This run uses the ASAP7 PDK with modified .lib files. The gates' delay, capacitance and power values were changed, so the results differ from those of the original ASAP7. The other PDK files (.lef, .gds, wire RC) are unchanged.

### src/rtl/tx_scheduler.sv
// rtl/tx_scheduler.sv - round-robin scheduler granting one requester at a time to a serial transmitter
// Optional SEND watchdog enabled by defining TX_SCHED_TIMEOUT_EN.
module tx_scheduler #(
    parameter int NREQ           = 4,
    parameter int TIMEOUT_CYCLES = 255
) (
    input  logic              clk,
    input  logic              reset,
    input  logic [NREQ-1:0]   req,
    input  logic [8*NREQ-1:0] data_in,
    output logic [NREQ-1:0]   grant,
    output logic [NREQ-1:0]   done,
    output logic              timeout,
    output logic              busy,
    output logic              transmitEnable,
    output logic              load,
    output logic [7:0]        parallelDataOut,
    input  logic              characterSent
);
    localparam int PW = $clog2(NREQ);

    typedef enum logic [2:0] {IDLE, LOAD, SEND, DONE, GAP} state_t;

    state_t          state, stateNext;
    logic [PW-1:0]   ptr, ptrNext, owner, ownerNext, pick, idx;
    logic            found;
    logic [NREQ-1:0] grantNext, doneNext;
    logic            timeoutNext, busyNext, teNext, loadNext;
    logic [7:0]      pdoNext;
    logic [7:0]      chars [NREQ];

`ifdef TX_SCHED_TIMEOUT_EN
    logic [7:0] wdCount, wdCountNext;
`endif

    for (genvar i = 0; i < NREQ; i++) begin : g_char
        assign chars[i] = data_in[8*i +: 8];
    end

    function automatic logic [PW-1:0] incPtr(input logic [PW-1:0] p);
        return (int'(p) == NREQ - 1) ? '0 : p + 1'b1;
    endfunction

    // Scan ascending from ptr with wraparound; first active request wins.
    always_comb begin
        found = 1'b0;
        pick  = ptr;
        idx   = ptr;
        for (int k = 0; k < NREQ; k++) begin
            idx = (int'(ptr) + k >= NREQ) ? PW'(int'(ptr) + k - NREQ) : PW'(int'(ptr) + k);
            if (!found && req[idx]) begin
                found = 1'b1;
                pick  = idx;
            end
        end
    end

    // Outputs are computed for the state being entered and registered with it.
    always_comb begin
        stateNext   = state;
        ptrNext     = ptr;
        ownerNext   = owner;
        grantNext   = grant;
        doneNext    = '0;
        timeoutNext = 1'b0;
        teNext      = 1'b0;
        loadNext    = 1'b0;
        pdoNext     = parallelDataOut;
`ifdef TX_SCHED_TIMEOUT_EN
        wdCountNext = wdCount;
`endif
        case (state)
            IDLE: begin
                if (found) begin
                    stateNext = LOAD;
                    ownerNext = pick;
                    grantNext = NREQ'(1) << pick;
                    teNext    = 1'b1;
                    loadNext  = 1'b1;
                    pdoNext   = chars[pick];
                end
            end
            LOAD: begin
                stateNext = SEND;
                teNext    = 1'b1;
`ifdef TX_SCHED_TIMEOUT_EN
                wdCountNext = '0;
`endif
            end
            SEND: begin
                teNext = 1'b1;
                if (characterSent) begin
                    stateNext = DONE;
                    grantNext = '0;
                    doneNext  = grant;
                    teNext    = 1'b0;
                    ptrNext   = incPtr(owner);
                end
`ifdef TX_SCHED_TIMEOUT_EN
                else if (wdCount == 8'(TIMEOUT_CYCLES - 1)) begin
                    stateNext   = GAP;
                    grantNext   = '0;
                    timeoutNext = 1'b1;
                    teNext      = 1'b0;
                    ptrNext     = incPtr(owner);
                end else begin
                    wdCountNext = wdCount + 8'd1;
                end
`endif
            end
            DONE:    stateNext = GAP;
            GAP:     stateNext = IDLE;
            default: stateNext = IDLE;
        endcase
        busyNext = (stateNext != IDLE);
    end

    always_ff @(posedge clk or posedge reset) begin
        if (reset) begin
            state           <= IDLE;
            ptr             <= '0;
            owner           <= '0;
            grant           <= '0;
            done            <= '0;
            timeout         <= 1'b0;
            busy            <= 1'b0;
            transmitEnable  <= 1'b0;
            load            <= 1'b0;
            parallelDataOut <= '0;
        end else begin
            state           <= stateNext;
            ptr             <= ptrNext;
            owner           <= ownerNext;
            grant           <= grantNext;
            done            <= doneNext;
            timeout         <= timeoutNext;
            busy            <= busyNext;
            transmitEnable  <= teNext;
            load            <= loadNext;
            parallelDataOut <= pdoNext;
        end
    end

`ifdef TX_SCHED_TIMEOUT_EN
    always_ff @(posedge clk or posedge reset) begin
        if (reset) wdCount <= '0;
        else       wdCount <= wdCountNext;
    end
`endif

endmodule

### config.mk
export PLATFORM = asap7
export DESIGN_NAME = tx_scheduler
export DESIGN_NICKNAME = d
export VERILOG_FILES = /design/src/rtl/tx_scheduler.sv
export SDC_FILE = /design/constraint.sdc
export NUM_CORES = 1
export LEC_CHECK = 0
export BC_NLDM_LIB_FILES = /design/modified/asap7sc7p5t_AO_RVT_FF_nldm_211120.lib /design/modified/asap7sc7p5t_INVBUF_RVT_FF_nldm_220122.lib /design/modified/asap7sc7p5t_OA_RVT_FF_nldm_211120.lib /design/modified/asap7sc7p5t_SIMPLE_RVT_FF_nldm_211120.lib /design/modified/asap7sc7p5t_SEQ_RVT_FF_nldm_220123.lib
export BUFFER_PORTS_ARGS = -buffer_cell BUFx2_ASAP7_75t_R
export CAP_MARGIN = 0
export CELL_PAD_IN_SITES_DETAIL_PLACEMENT = 1
export CELL_PAD_IN_SITES_GLOBAL_PLACEMENT = 1
export CORE_MARGIN = 1
export CORE_UTILIZATION = 40
export CORNER = BC
export CTS_BUF_LIST = BUFx4_ASAP7_75t_R BUFx8_ASAP7_75t_R BUFx16f_ASAP7_75t_R
export DETAILED_ROUTE_END_ITERATION = 8
export HOLD_SLACK_MARGIN = 8.0
export PLACE_DENSITY_LB_ADDON = 0.15
export SLEW_MARGIN = 5
export SYNTH_ARGS = -nofsm -noshare
export SYNTH_HDL_FRONTEND = slang
export SYNTH_SLANG_ARGS = --single-unit
### constraint.sdc
# times in ps, capacitances in fF
create_clock -name clk -period 170 [get_ports clk]
set_clock_uncertainty 5 [all_clocks]
set_input_delay 8.5 -clock clk [delete_from_list [all_inputs] [get_ports clk]]
set_output_delay 8.5 -clock clk [all_outputs]
set_load 2 [all_outputs]
### asap7_excerpts/config.mk
# From asap7/config.mk (excerpt)
# A value set with ?= is a default, which the design's own settings replace.
export DONT_USE_CELLS          = *x1p*_ASAP7* *xp*_ASAP7*
export DONT_USE_CELLS          += SDF* ICG*
export IO_PLACER_H             ?= M4
export IO_PLACER_V             ?= M5
export MIN_ROUTING_LAYER       ?= M2
export MIN_CLK_ROUTING_LAYER   ?= M4
export MAX_ROUTING_LAYER       ?= M7
### asap7_excerpts/tech.lef
# From asap7/lef/asap7_tech_1x_201209.lef (excerpt)
LAYER M2
  TYPE ROUTING ;
  DIRECTION HORIZONTAL ;
  WIDTH 0.018 ;
  PITCH 0.045 0.036 ;
END M2
LAYER M3
  TYPE ROUTING ;
  DIRECTION VERTICAL ;
  PITCH 0.036 ;
  WIDTH 0.018 ;
END M3
LAYER M4
  TYPE ROUTING ;
  DIRECTION HORIZONTAL ;
  PITCH 0.048 ;
  WIDTH 0.024 ;
END M4
LAYER M5
  TYPE ROUTING ;
  DIRECTION VERTICAL ;
  PITCH 0.048 ;
  WIDTH 0.024 ;
END M5
LAYER M6
  TYPE ROUTING ;
  DIRECTION HORIZONTAL ;
  PITCH 0.064 ;
  WIDTH 0.032 ;
END M6
LAYER M7
  TYPE ROUTING ;
  DIRECTION VERTICAL ;
  PITCH 0.064 ;
  WIDTH 0.032 ;
  TYPE ROUTING ;
  DIRECTION VERTICAL ;
END M7
# From asap7/lef/asap7sc7p5t_28_R_1x_220121a.lef (excerpt)
SITE asap7sc7p5t
  CLASS CORE ;
  SIZE 0.054 BY 0.270 ;
END asap7sc7p5t
### asap7_excerpts/setRC.tcl
# From asap7/setRC.tcl (excerpt)
# Resistance in kohm and capacitance in fF, per um of wire. Final timing uses extracted values instead.
set_layer_rc -layer M2 -resistance 4.62311E-02 -capacitance 1.84542E-01
set_layer_rc -layer M3 -resistance 3.63251E-02 -capacitance 1.53955E-01
set_layer_rc -layer M4 -resistance 2.03083E-02 -capacitance 1.89434E-01
set_layer_rc -layer M5 -resistance 1.93005E-02 -capacitance 1.71593E-01
set_layer_rc -layer M6 -resistance 1.18619E-02 -capacitance 1.76146E-01
set_layer_rc -layer M7 -resistance 1.25311E-02 -capacitance 1.47030E-01
set_wire_rc -signal -resistance 3.23151E-02 -capacitance 1.73323E-01
set_wire_rc -clock -resistance 5.13971E-02 -capacitance 1.44549E-01
### asap7_excerpts/modified/cells.lib
/* modified .lib: these are not the original PDK's values */
/* Excerpt of the modified library that the flow read. It holds, for a selection of cell families,
   the type with the most total area after synthesis. Some cells of the worst setup path after
   synthesis are included. Some of that path's arcs have their delay table, with only the index
   points near the path's slews and loads. Where several tables fit an arc's edges, the slowest sets
   its delay; tables that set no delay on this path are left out. Further tables are examples, with
   their first few index points only. Units and nominal conditions, the same in each file, are given
   once. Other cells, attributes and tables are omitted. */
/* /design/modified/asap7sc7p5t_AO_RVT_FF_nldm_211120.lib (modified) */
library (asap7sc7p5t_AO_RVT_FF_nldm_211120) {
  delay_model : table_lookup;
  capacitive_load_unit (1,ff);
  leakage_power_unit : "1pW";
  time_unit : "1ps";
  voltage_unit : "1V";
  nom_voltage : 0.77;
  lu_table_template (delay_template_7x7_x1) {
    variable_1 : input_net_transition;
    variable_2 : total_output_net_capacitance;
  }
  power_lut_template (power_template_7x7_x1) {
    variable_1 : input_transition_time;
    variable_2 : total_output_net_capacitance;
  }
  cell (AO21x1_ASAP7_75t_R) {
    area : 0.08748;
    leakage_power () {
      value : 164.85;
    }
    pin (Y) {
      direction : output;
      function : "(A1 * A2) + (B)";
      timing () {
        related_pin : "B";
        timing_sense : positive_unate;
        timing_type : combinational;
        when : "(!A1 * A2)";
        cell_fall (delay_template_7x7_x1) {
          index_1 ("5, 10");
          index_2 ("2.88, 5.76");
          values ( \
            "15.3017, 20.352", \
            "16.1086, 21.1666" \
          );
        }
      }
      internal_power () {
        related_pin : "B";
        when : "(!A1 * !A2)";
        rise_power (power_template_7x7_x1) {
          index_1 ("5, 10");
          index_2 ("0.72, 1.44, 2.88");
          values ( \
            "0.112107, 0.117381, 0.121954", \
            "0.106724, 0.111064, 0.115798" \
          );
        }
      }
    }
    pin (A1) {
      direction : input;
      capacitance : 0.458806;
    }
    pin (A2) {
      direction : input;
      capacitance : 0.469288;
    }
    pin (B) {
      direction : input;
      capacitance : 0.469503;
    }
  }
}
/* /design/modified/asap7sc7p5t_INVBUF_RVT_FF_nldm_220122.lib (modified) */
library (asap7sc7p5t_INVBUF_RVT_FF_nldm_211120) {
  lu_table_template (delay_template_7x7_x1) {
    variable_1 : input_net_transition;
    variable_2 : total_output_net_capacitance;
  }
  cell (BUFx2_ASAP7_75t_R) {
    area : 0.0729;
    leakage_power () {
      value : 159.171;
    }
    pin (Y) {
      direction : output;
      function : "A";
      timing () {
        related_pin : "A";
        timing_sense : positive_unate;
        timing_type : combinational;
        cell_rise (delay_template_7x7_x1) {
          index_1 ("5, 10");
          index_2 ("1.44, 2.88");
          values ( \
            "13.7313, 16.206", \
            "15.3813, 17.8496" \
          );
        }
      }
    }
    pin (A) {
      direction : input;
      capacitance : 0.54819;
    }
  }
  cell (INVx1_ASAP7_75t_R) {
    area : 0.04374;
    leakage_power () {
      value : 51.5336;
    }
    pin (Y) {
      direction : output;
      function : "!A";
      timing () {
        related_pin : "A";
        timing_sense : negative_unate;
        timing_type : combinational;
        cell_rise (delay_template_7x7_x1) {
          index_1 ("5, 10, 20");
          index_2 ("0.72, 1.44, 2.88");
          values ( \
            "5.0451, 6.96343, 10.7198", \
            "6.48081, 8.59696, 12.3364", \
            "8.51261, 11.3235, 15.7528" \
          );
        }
      }
    }
    pin (A) {
      direction : input;
      capacitance : 0.704227;
    }
  }
}
/* /design/modified/asap7sc7p5t_OA_RVT_FF_nldm_211120.lib (modified) */
library (asap7sc7p5t_OA_RVT_FF_nldm_211120) {
  lu_table_template (delay_template_7x7_x1) {
    variable_1 : input_net_transition;
    variable_2 : total_output_net_capacitance;
  }
  cell (OA211x2_ASAP7_75t_R) {
    area : 0.11664;
    leakage_power () {
      value : 192.273;
    }
    pin (Y) {
      direction : output;
      function : "(A1 * B * C) + (A2 * B * C)";
      timing () {
        related_pin : "B";
        timing_sense : positive_unate;
        timing_type : combinational;
        when : "(A1 * !A2 * C)";
        cell_rise (delay_template_7x7_x1) {
          index_1 ("5, 10");
          index_2 ("1.44, 2.88");
          values ( \
            "12.9904, 14.8584", \
            "13.6531, 15.5204" \
          );
        }
      }
    }
    pin (A1) {
      direction : input;
      capacitance : 0.427521;
    }
    pin (A2) {
      direction : input;
      capacitance : 0.450631;
    }
    pin (B) {
      direction : input;
      capacitance : 0.345243;
    }
    pin (C) {
      direction : input;
      capacitance : 0.353336;
    }
  }
}
/* /design/modified/asap7sc7p5t_SIMPLE_RVT_FF_nldm_211120.lib (modified) */
library (asap7sc7p5t_SIMPLE_RVT_FF_nldm_250407) {
  lu_table_template (delay_template_7x7) {
    variable_1 : input_net_transition;
    variable_2 : total_output_net_capacitance;
  }
  power_lut_template (power_template_7x7) {
    variable_1 : input_transition_time;
    variable_2 : total_output_net_capacitance;
  }
  cell (AND2x2_ASAP7_75t_R) {
    area : 0.08748;
    cell_leakage_power : 144.395;
    leakage_power () {
      value : 144.395;
    }
    pin (Y) {
      direction : output;
      function : "(A * B)";
      timing () {
        related_pin : "A";
        timing_sense : positive_unate;
        timing_type : combinational;
        cell_rise (delay_template_7x7) {
          index_1 ("5, 10, 20");
          index_2 ("1.44, 2.88, 5.76");
          values ( \
            "14.3666, 16.8266, 21.0701", \
            "15.3255, 17.7832, 22.0211", \
            "17.0369, 19.5076, 23.758" \
          );
        }
      }
      internal_power () {
        related_pin : "B";
        rise_power (power_template_7x7) {
          index_1 ("5, 10, 20");
          index_2 ("1.44, 2.88, 5.76");
          values ( \
            "0.502402, 0.519179, 0.535328", \
            "0.494806, 0.50947, 0.527252", \
            "0.485245, 0.494316, 0.513363" \
          );
        }
      }
    }
    pin (A) {
      direction : input;
      capacitance : 0.537251;
    }
    pin (B) {
      direction : input;
      capacitance : 0.54816;
    }
  }
  cell (NAND2x1_ASAP7_75t_R) {
    area : 0.08748;
    cell_leakage_power : 161.38;
    leakage_power () {
      value : 161.38;
    }
    pin (Y) {
      direction : output;
      function : "(!A) + (!B)";
      timing () {
        related_pin : "B";
        timing_sense : negative_unate;
        timing_type : combinational;
        cell_rise (delay_template_7x7) {
          index_1 ("10, 20");
          index_2 ("0.72, 1.44, 2.88, 5.76");
          values ( \
            "5.46271, 6.94147, 9.72314, 15.1406", \
            "7.03234, 8.988, 12.0854, 17.5129" \
          );
        }
      }
    }
    pin (A) {
      direction : input;
      capacitance : 0.863184;
    }
    pin (B) {
      direction : input;
      capacitance : 0.86444;
    }
  }
  cell (NOR2x1_ASAP7_75t_R) {
    area : 0.08748;
    cell_leakage_power : 65.5982;
    leakage_power () {
      value : 65.5982;
    }
    pin (Y) {
      direction : output;
      function : "(!A * !B)";
      timing () {
        related_pin : "A";
        timing_sense : negative_unate;
        timing_type : combinational;
        cell_rise (delay_template_7x7) {
          index_1 ("5, 10, 20");
          index_2 ("0.72, 1.44, 2.88");
          values ( \
            "4.8051, 6.14292, 8.75952", \
            "5.6682, 7.04872, 9.67841", \
            "6.78015, 8.42611, 11.3481" \
          );
        }
      }
    }
    pin (A) {
      direction : input;
      capacitance : 1.01318;
    }
    pin (B) {
      direction : input;
      capacitance : 1.0269;
    }
  }
  cell (OR3x1_ASAP7_75t_R) {
    area : 0.08748;
    cell_leakage_power : 152.166;
    leakage_power () {
      value : 152.166;
    }
    pin (Y) {
      direction : output;
      function : "(A) + (B) + (C)";
      timing () {
        related_pin : "A";
        timing_sense : positive_unate;
        timing_type : combinational;
        cell_fall (delay_template_7x7) {
          index_1 ("20, 40, 80");
          index_2 ("0.72, 1.44, 2.88");
          values ( \
            "23.8453, 26.6022, 31.2028", \
            "28.6559, 31.5063, 36.2254", \
            "35.8084, 38.7165, 43.4691" \
          );
        }
      }
    }
    pin (A) {
      direction : input;
      capacitance : 0.568715;
    }
    pin (B) {
      direction : input;
      capacitance : 0.533473;
    }
    pin (C) {
      direction : input;
      capacitance : 0.562253;
    }
  }
  cell (TIEHIx1_ASAP7_75t_R) {
    area : 0.04374;
    cell_leakage_power : 1.47024;
    leakage_power () {
      value : 1.47024;
    }
    pin (H) {
      direction : output;
      function : "1";
    }
  }
  cell (XNOR2x2_ASAP7_75t_R) {
    area : 0.16038;
    cell_leakage_power : 310.274;
    leakage_power () {
      value : 310.274;
    }
    pin (Y) {
      direction : output;
      function : "(A * B) + (!A * !B)";
      timing () {
        related_pin : "A";
        timing_sense : non_unate;
        timing_type : combinational;
        cell_rise (delay_template_7x7) {
          index_1 ("5, 10, 20");
          index_2 ("1.44, 2.88, 5.76");
          values ( \
            "16.5882, 18.4022, 21.6588", \
            "17.5126, 19.3308, 22.5842", \
            "19.1303, 20.9462, 24.208" \
          );
        }
      }
    }
    pin (A) {
      direction : input;
      capacitance : 0.898259;
    }
    pin (B) {
      direction : input;
      capacitance : 0.841902;
    }
  }
}
/* /design/modified/asap7sc7p5t_SEQ_RVT_FF_nldm_220123.lib (modified) */
library (asap7sc7p5t_SEQ_RVT_FF_nldm_220123) {
  lu_table_template (delay_template_7x7) {
    variable_1 : input_net_transition;
    variable_2 : total_output_net_capacitance;
  }
  power_lut_template (passive_power_template_7x1) {
    variable_1 : input_transition_time;
  }
  cell (DFFASRHQNx1_ASAP7_75t_R) {
    area : 0.37908;
    leakage_power () {
      value : 238.339;
    }
    pin (QN) {
      direction : output;
      function : "IQN";
      timing () {
        related_pin : "CLK";
        timing_sense : non_unate;
        timing_type : rising_edge;
        cell_fall (delay_template_7x7) {
          index_1 ("5, 10");
          index_2 ("2.88, 5.76, 11.52");
          values ( \
            "29.4567, 35.5256, 45.3132", \
            "30.4255, 36.4927, 46.2799" \
          );
        }
      }
    }
    pin (CLK) {
      direction : input;
      capacitance : 0.382396;
      internal_power () {
        when : "(!D * !RESETN * !SETN * !QN)";
        rise_power (passive_power_template_7x1) {
          index_1 ("5, 10, 20");
          values ( \
            "0.38802, 0.382406, 0.376968" \
          );
        }
      }
    }
    pin (D) {
      direction : input;
      capacitance : 0.473806;
    }
    pin (RESETN) {
      direction : input;
      capacitance : 0.610211;
    }
    pin (SETN) {
      direction : input;
      capacitance : 0.88499;
    }
    ff (IQN,IQNN) {
      clear : "!SETN";
      clocked_on : "CLK";
      next_state : "!D";
      preset : "!RESETN";
    }
  }
}
(results with the modified .lib)
# Cells and area after synthesis, for the excerpt's cell types
[synth_cell_usage]
columns = ["lib_cell", "count", "total_area_um2"]
rows = [
  ["DFFASRHQNx1", 26, 9.856],
  ["AO21x1", 28, 2.449],
  ["AND2x2", 14, 1.225],
  ["INVx1", 28, 1.225],
  ["OA211x2", 9, 1.050],
  ["NAND2x1", 9, 0.787],
  ["BUFx2", 10, 0.729],
  ["OR3x1", 7, 0.612],
  ["NOR2x1", 2, 0.175],
  ["XNOR2x2", 1, 0.160],
  ["TIEHIx1", 1, 0.044],
  ["other types (15)", 39, 4.768],
  ["total", 174, 23.080],
]

# Worst setup path after synthesis, arc by arc
# OpenSTA, ideal clock, no wires.
[synth_path_start]
kind = "reg2reg"
launch_clk_at_ps = 0.0
[synth_arcs]
columns = ["lib_cell", "pins", "edge_in_out", "input_transition_ps", "load_fF", "cell_delay_ps"]
rows = [
  ["DFFASRHQNx1", "CLK->QN", "rise->fall", 0.0, 4.31, 31.5],
  ["OR3x1", "A->Y", "fall->fall", 21.2, 0.34, 22.7],
  ["OA211x2", "B->Y", "fall->fall", 7.4, 1.39, 17.0],
  ["AO21x1", "B->Y", "fall->fall", 7.2, 3.91, 17.5],
  ["NAND2x1", "B->Y", "fall->rise", 16.2, 2.45, 10.3],
  ["AO221x1", "C->Y", "rise->rise", 13.8, 0.35, 11.0],
  ["OA211x2", "B->Y", "rise->rise", 5.6, 0.55, 11.9],
  ["BUFx2", "A->Y", "rise->rise", 4.9, 0.47, 12.0],
]
[synth_capture]
arrival_time_ps = 133.9
required_time_ps = 155.8
slack_ps = 21.9

(results with the modified .lib)
==> impl_metrics.yaml <==
finish:
  final_area_um2: 32.2
  nFillCells: 458
  final_layout_size_suffix_gt1_share_pct: 48.8
  n_antenna_cell: 0
  final_nets: 331
  syn2layout_area_growth_pct: 39.4
clocking:
  cts_setup_buffers: 0
  numClockSinks: 26
  cts_buffers: 3
  cts_root_buffer: "BUFx4"
  clock_latency_ps: 42
  cts_tree: "done"
  htreeDepth: 1
  clkSlewWorstSetupHoldPaths_ps: 20
  ctsLongestPathBuffers: 2
logic_synthesis:
  yosys_warnings: 1
  synth_compound_area_share_pct: 25.2
  synth_area_leaders: "DFFASRHQNx1, AO21x1, AND2x2"
  ys_seq_elements: 26
  synth.distinct_cells: 26
  synth_cells: 174
  yosysTopAreaCellShare_pct: 42.7
  synth_area_um2: 23.1
  synth_flop_cell: "DFFASRHQNx1"
  async_reset_ff_share_pct: 100
  post_synth_fa_ha_maj_area_fraction_pct: 0
  synth_top_cell_by_area: "DFFASRHQNx1"
  synth_xor_area_share_pct: 1.39
  yosysSeqAreaShare_pct: 42.7
  synthTopCellsByCount: "AO21x1, INVx1, DFFASRHQNx1"
  synth_comb_area_leader: "compound AO/OA/AOI/OAI gates"
  synth_simple_gate_area_share_pct: 17.8
  avgSynthCellArea_um2: 0.133
timing:
  post-route-min-period_ps: 165
  drv_slew: 0
  post-route-period-util_pct: 97.1
  relSlewSlack_pct: 60.0
  worstMarginPinSlew_ps: 128
  finalSetupViolCount: 0
  setup_tns_ps: 0
  max_freq_mhz: 6060
  rsz0062_at_grt: "false"
  hold_viol: 0
floorplanning:
  die_area_um2: 92.1
  fp.dieW_um: 9.60
  io_pins: 59
  die_y_um: 9.60
  core_um2: 55.1
  rows: 27
  start_util_pct: 41.9
detailed_routing:
  wl_per_cell_um: 1.71
  postRouteAntennaNets: 0
  vias_per_cell: 5.86
  vias: 2023
  wl_m4_um: 47
  dr_wl_m3_um: 296
  drt_iter0_markers: 65
  wl_um: 591
  drc_errors: 0
  dr.pass1.iters: 3
  wl_m2_um: 211
power:
  leakage_nw: 26.9
  power_mw: 1.39
  max-vdd-ir-drop_mv: 7.65
  cellPowerDensity_nw_per_um2: 43100
placed_design:
  dpl-instance-area_um2: 28.4
  portBuffers: 57
  dpl.hpwl_um: 402
  place.gp.congestion: 0.548
worst_setup_path:
  reg2reg_depth: 7
  end_kind: "register"
  crit_fanout: 13
  critPathKind: "reg -> reg"
  path_cells: "AND3x2 > NAND2x2 > INVx4 > NAND2x1 > AO221x1 > OA211x2 > BUFx2"
  crit_slowest_cell: "DFFASRHQNx1"
  slowest_delay_ps: 34
  startpoint_type: "register"
  cp.arrival_ps: 200
  required_ps: 205
flow_run:
  drv_cap: 0
grt:
  first_global_vias: 2034
  grt_max_degree: 27
  grt_overflow: 0
  gr-usage-all-layers_pct: 8.26
  grt_pass1_wl_um: 951
status:
  status: "finished clean"
worst_hold_path:
  holdPathStages: 5
  hp-class: "in -> reg"
## state kept, by name, summed over array words and instances (netlist names)
register	count
parallelDataOut	8
done	4
grant	4
state	3
owner	2
ptr	2
busy	1
load	1
transmitEnable	1
## placed cells by master, fill, tap and decap left out, drive strengths merged, types with 2 or more instances in the layout
cell type,Yosys,routed
OA21,5,5
AO221,8,8
NOR2,2,2
BUF,15,106
DFFASRHQN,26,26
OR4,2,2
AND3,8,8
OA211,9,9
TIEHI,1,26
AO21,28,28
INV,29,30
AOI21,2,2
AO22,2,2
OR3,7,7
NAND2,11,11
AND2,14,14
## routing by layer
layer  track usage (%)  vias to the layer above  part of all wire, %
M7                   0                        -                    0
M6                   0                        0                    0
M5                3.33                        0                  6.3
M4                2.60                       36                  8.0
M3                17.6                      113                   50
M2                16.7                     1088                   36
M1                   -                      786                    -
## worst paths after layout
check                                     startpoint                        endpoint  slack [ps]
worst max register to register    state[1]$_DFF_PP0_  parallelDataOut[5]$_DFFE_PP0P_           5
worst min register to register  owner[0]$_DFFE_PP0P_              ptr[0]$_DFFE_PP0P_          28
worst min-delay path                          req[1]            grant[3]$_DFFE_PP0P_          10
min in group asynchronous                      reset               done[2]$_DFF_PP0_          14
worst max-delay path              state[1]$_DFF_PP0_  parallelDataOut[5]$_DFFE_PP0P_           5
max in group asynchronous                      reset  parallelDataOut[0]$_DFFE_PP0P_         127
## worst max-delay path: cells and delay by family, from the launching register on
family / cells / cell delay, ps
buffers and inverters: 2 / 28
and+or+nand+nor: 3 / 58
DFF: 1 / 34
AOI/OAI and AO/OA: 2 / 33
## power by group
part	total, mW	internal, mW	switching [mW]
Sequential	0.480	0.418	0.0621
Clock	0.105	0.0445	0.0605
Combinational	0.803	0.438	0.365
## timing repair
item / 4_1_cts / 5_1_grt
hold buffers: 45 / 0
hold endpoints to repair: 42 / 0
endpoints found under the setup margin: 0 / 4
gates resized for setup: 0 / 2
## per-stage QoR
step / utilization (%) / worst slack, ps / std cells / hold slack, ps
2_1_floorplan: - / 21.9 / 199 / 20.8
3_3_place_gp: 51.6 / 22.7 / 296 / 27.7
3_5_place_dp: 51.6 / 23.2 / 296 / 27.2
4_1_cts: 58.2 / 8.73 / 345 / 9.60
5_1_grt: 58.4 / 0.0166 / 345 / 11.2
6_report: 58.4 / 4.87 / 345 / 9.55
## cell families (layout without fill, tap and decap cells)
group | after synthesis | in the layout
AOI/OAI and AO/OA | 55 | 55
xor gates and xnor gates | 2 | 2
buffers and inverters | 44 | 136
DFF | 26 | 26
other | 2 | 27
and+or+nand+nor | 45 | 45
## area by class of cell
type | instances | area (um2) | share of cell area [%]
tap | 54 | 1.57 | 4.89
sequential | 26 | 9.86 | 30.6
tie | 27 | 1.18 | 3.67
timing repair buffer | 103 | 7.52 | 23.4
clock buffer | 3 | 0.306 | 0.952
multi-input combinational | 102 | 10.4 | 32.2
inverter | 29 | 1.31 | 4.08
clock inverter | 1 | 0.0583 | 0.181
Power figures use the tool's default switching activity.
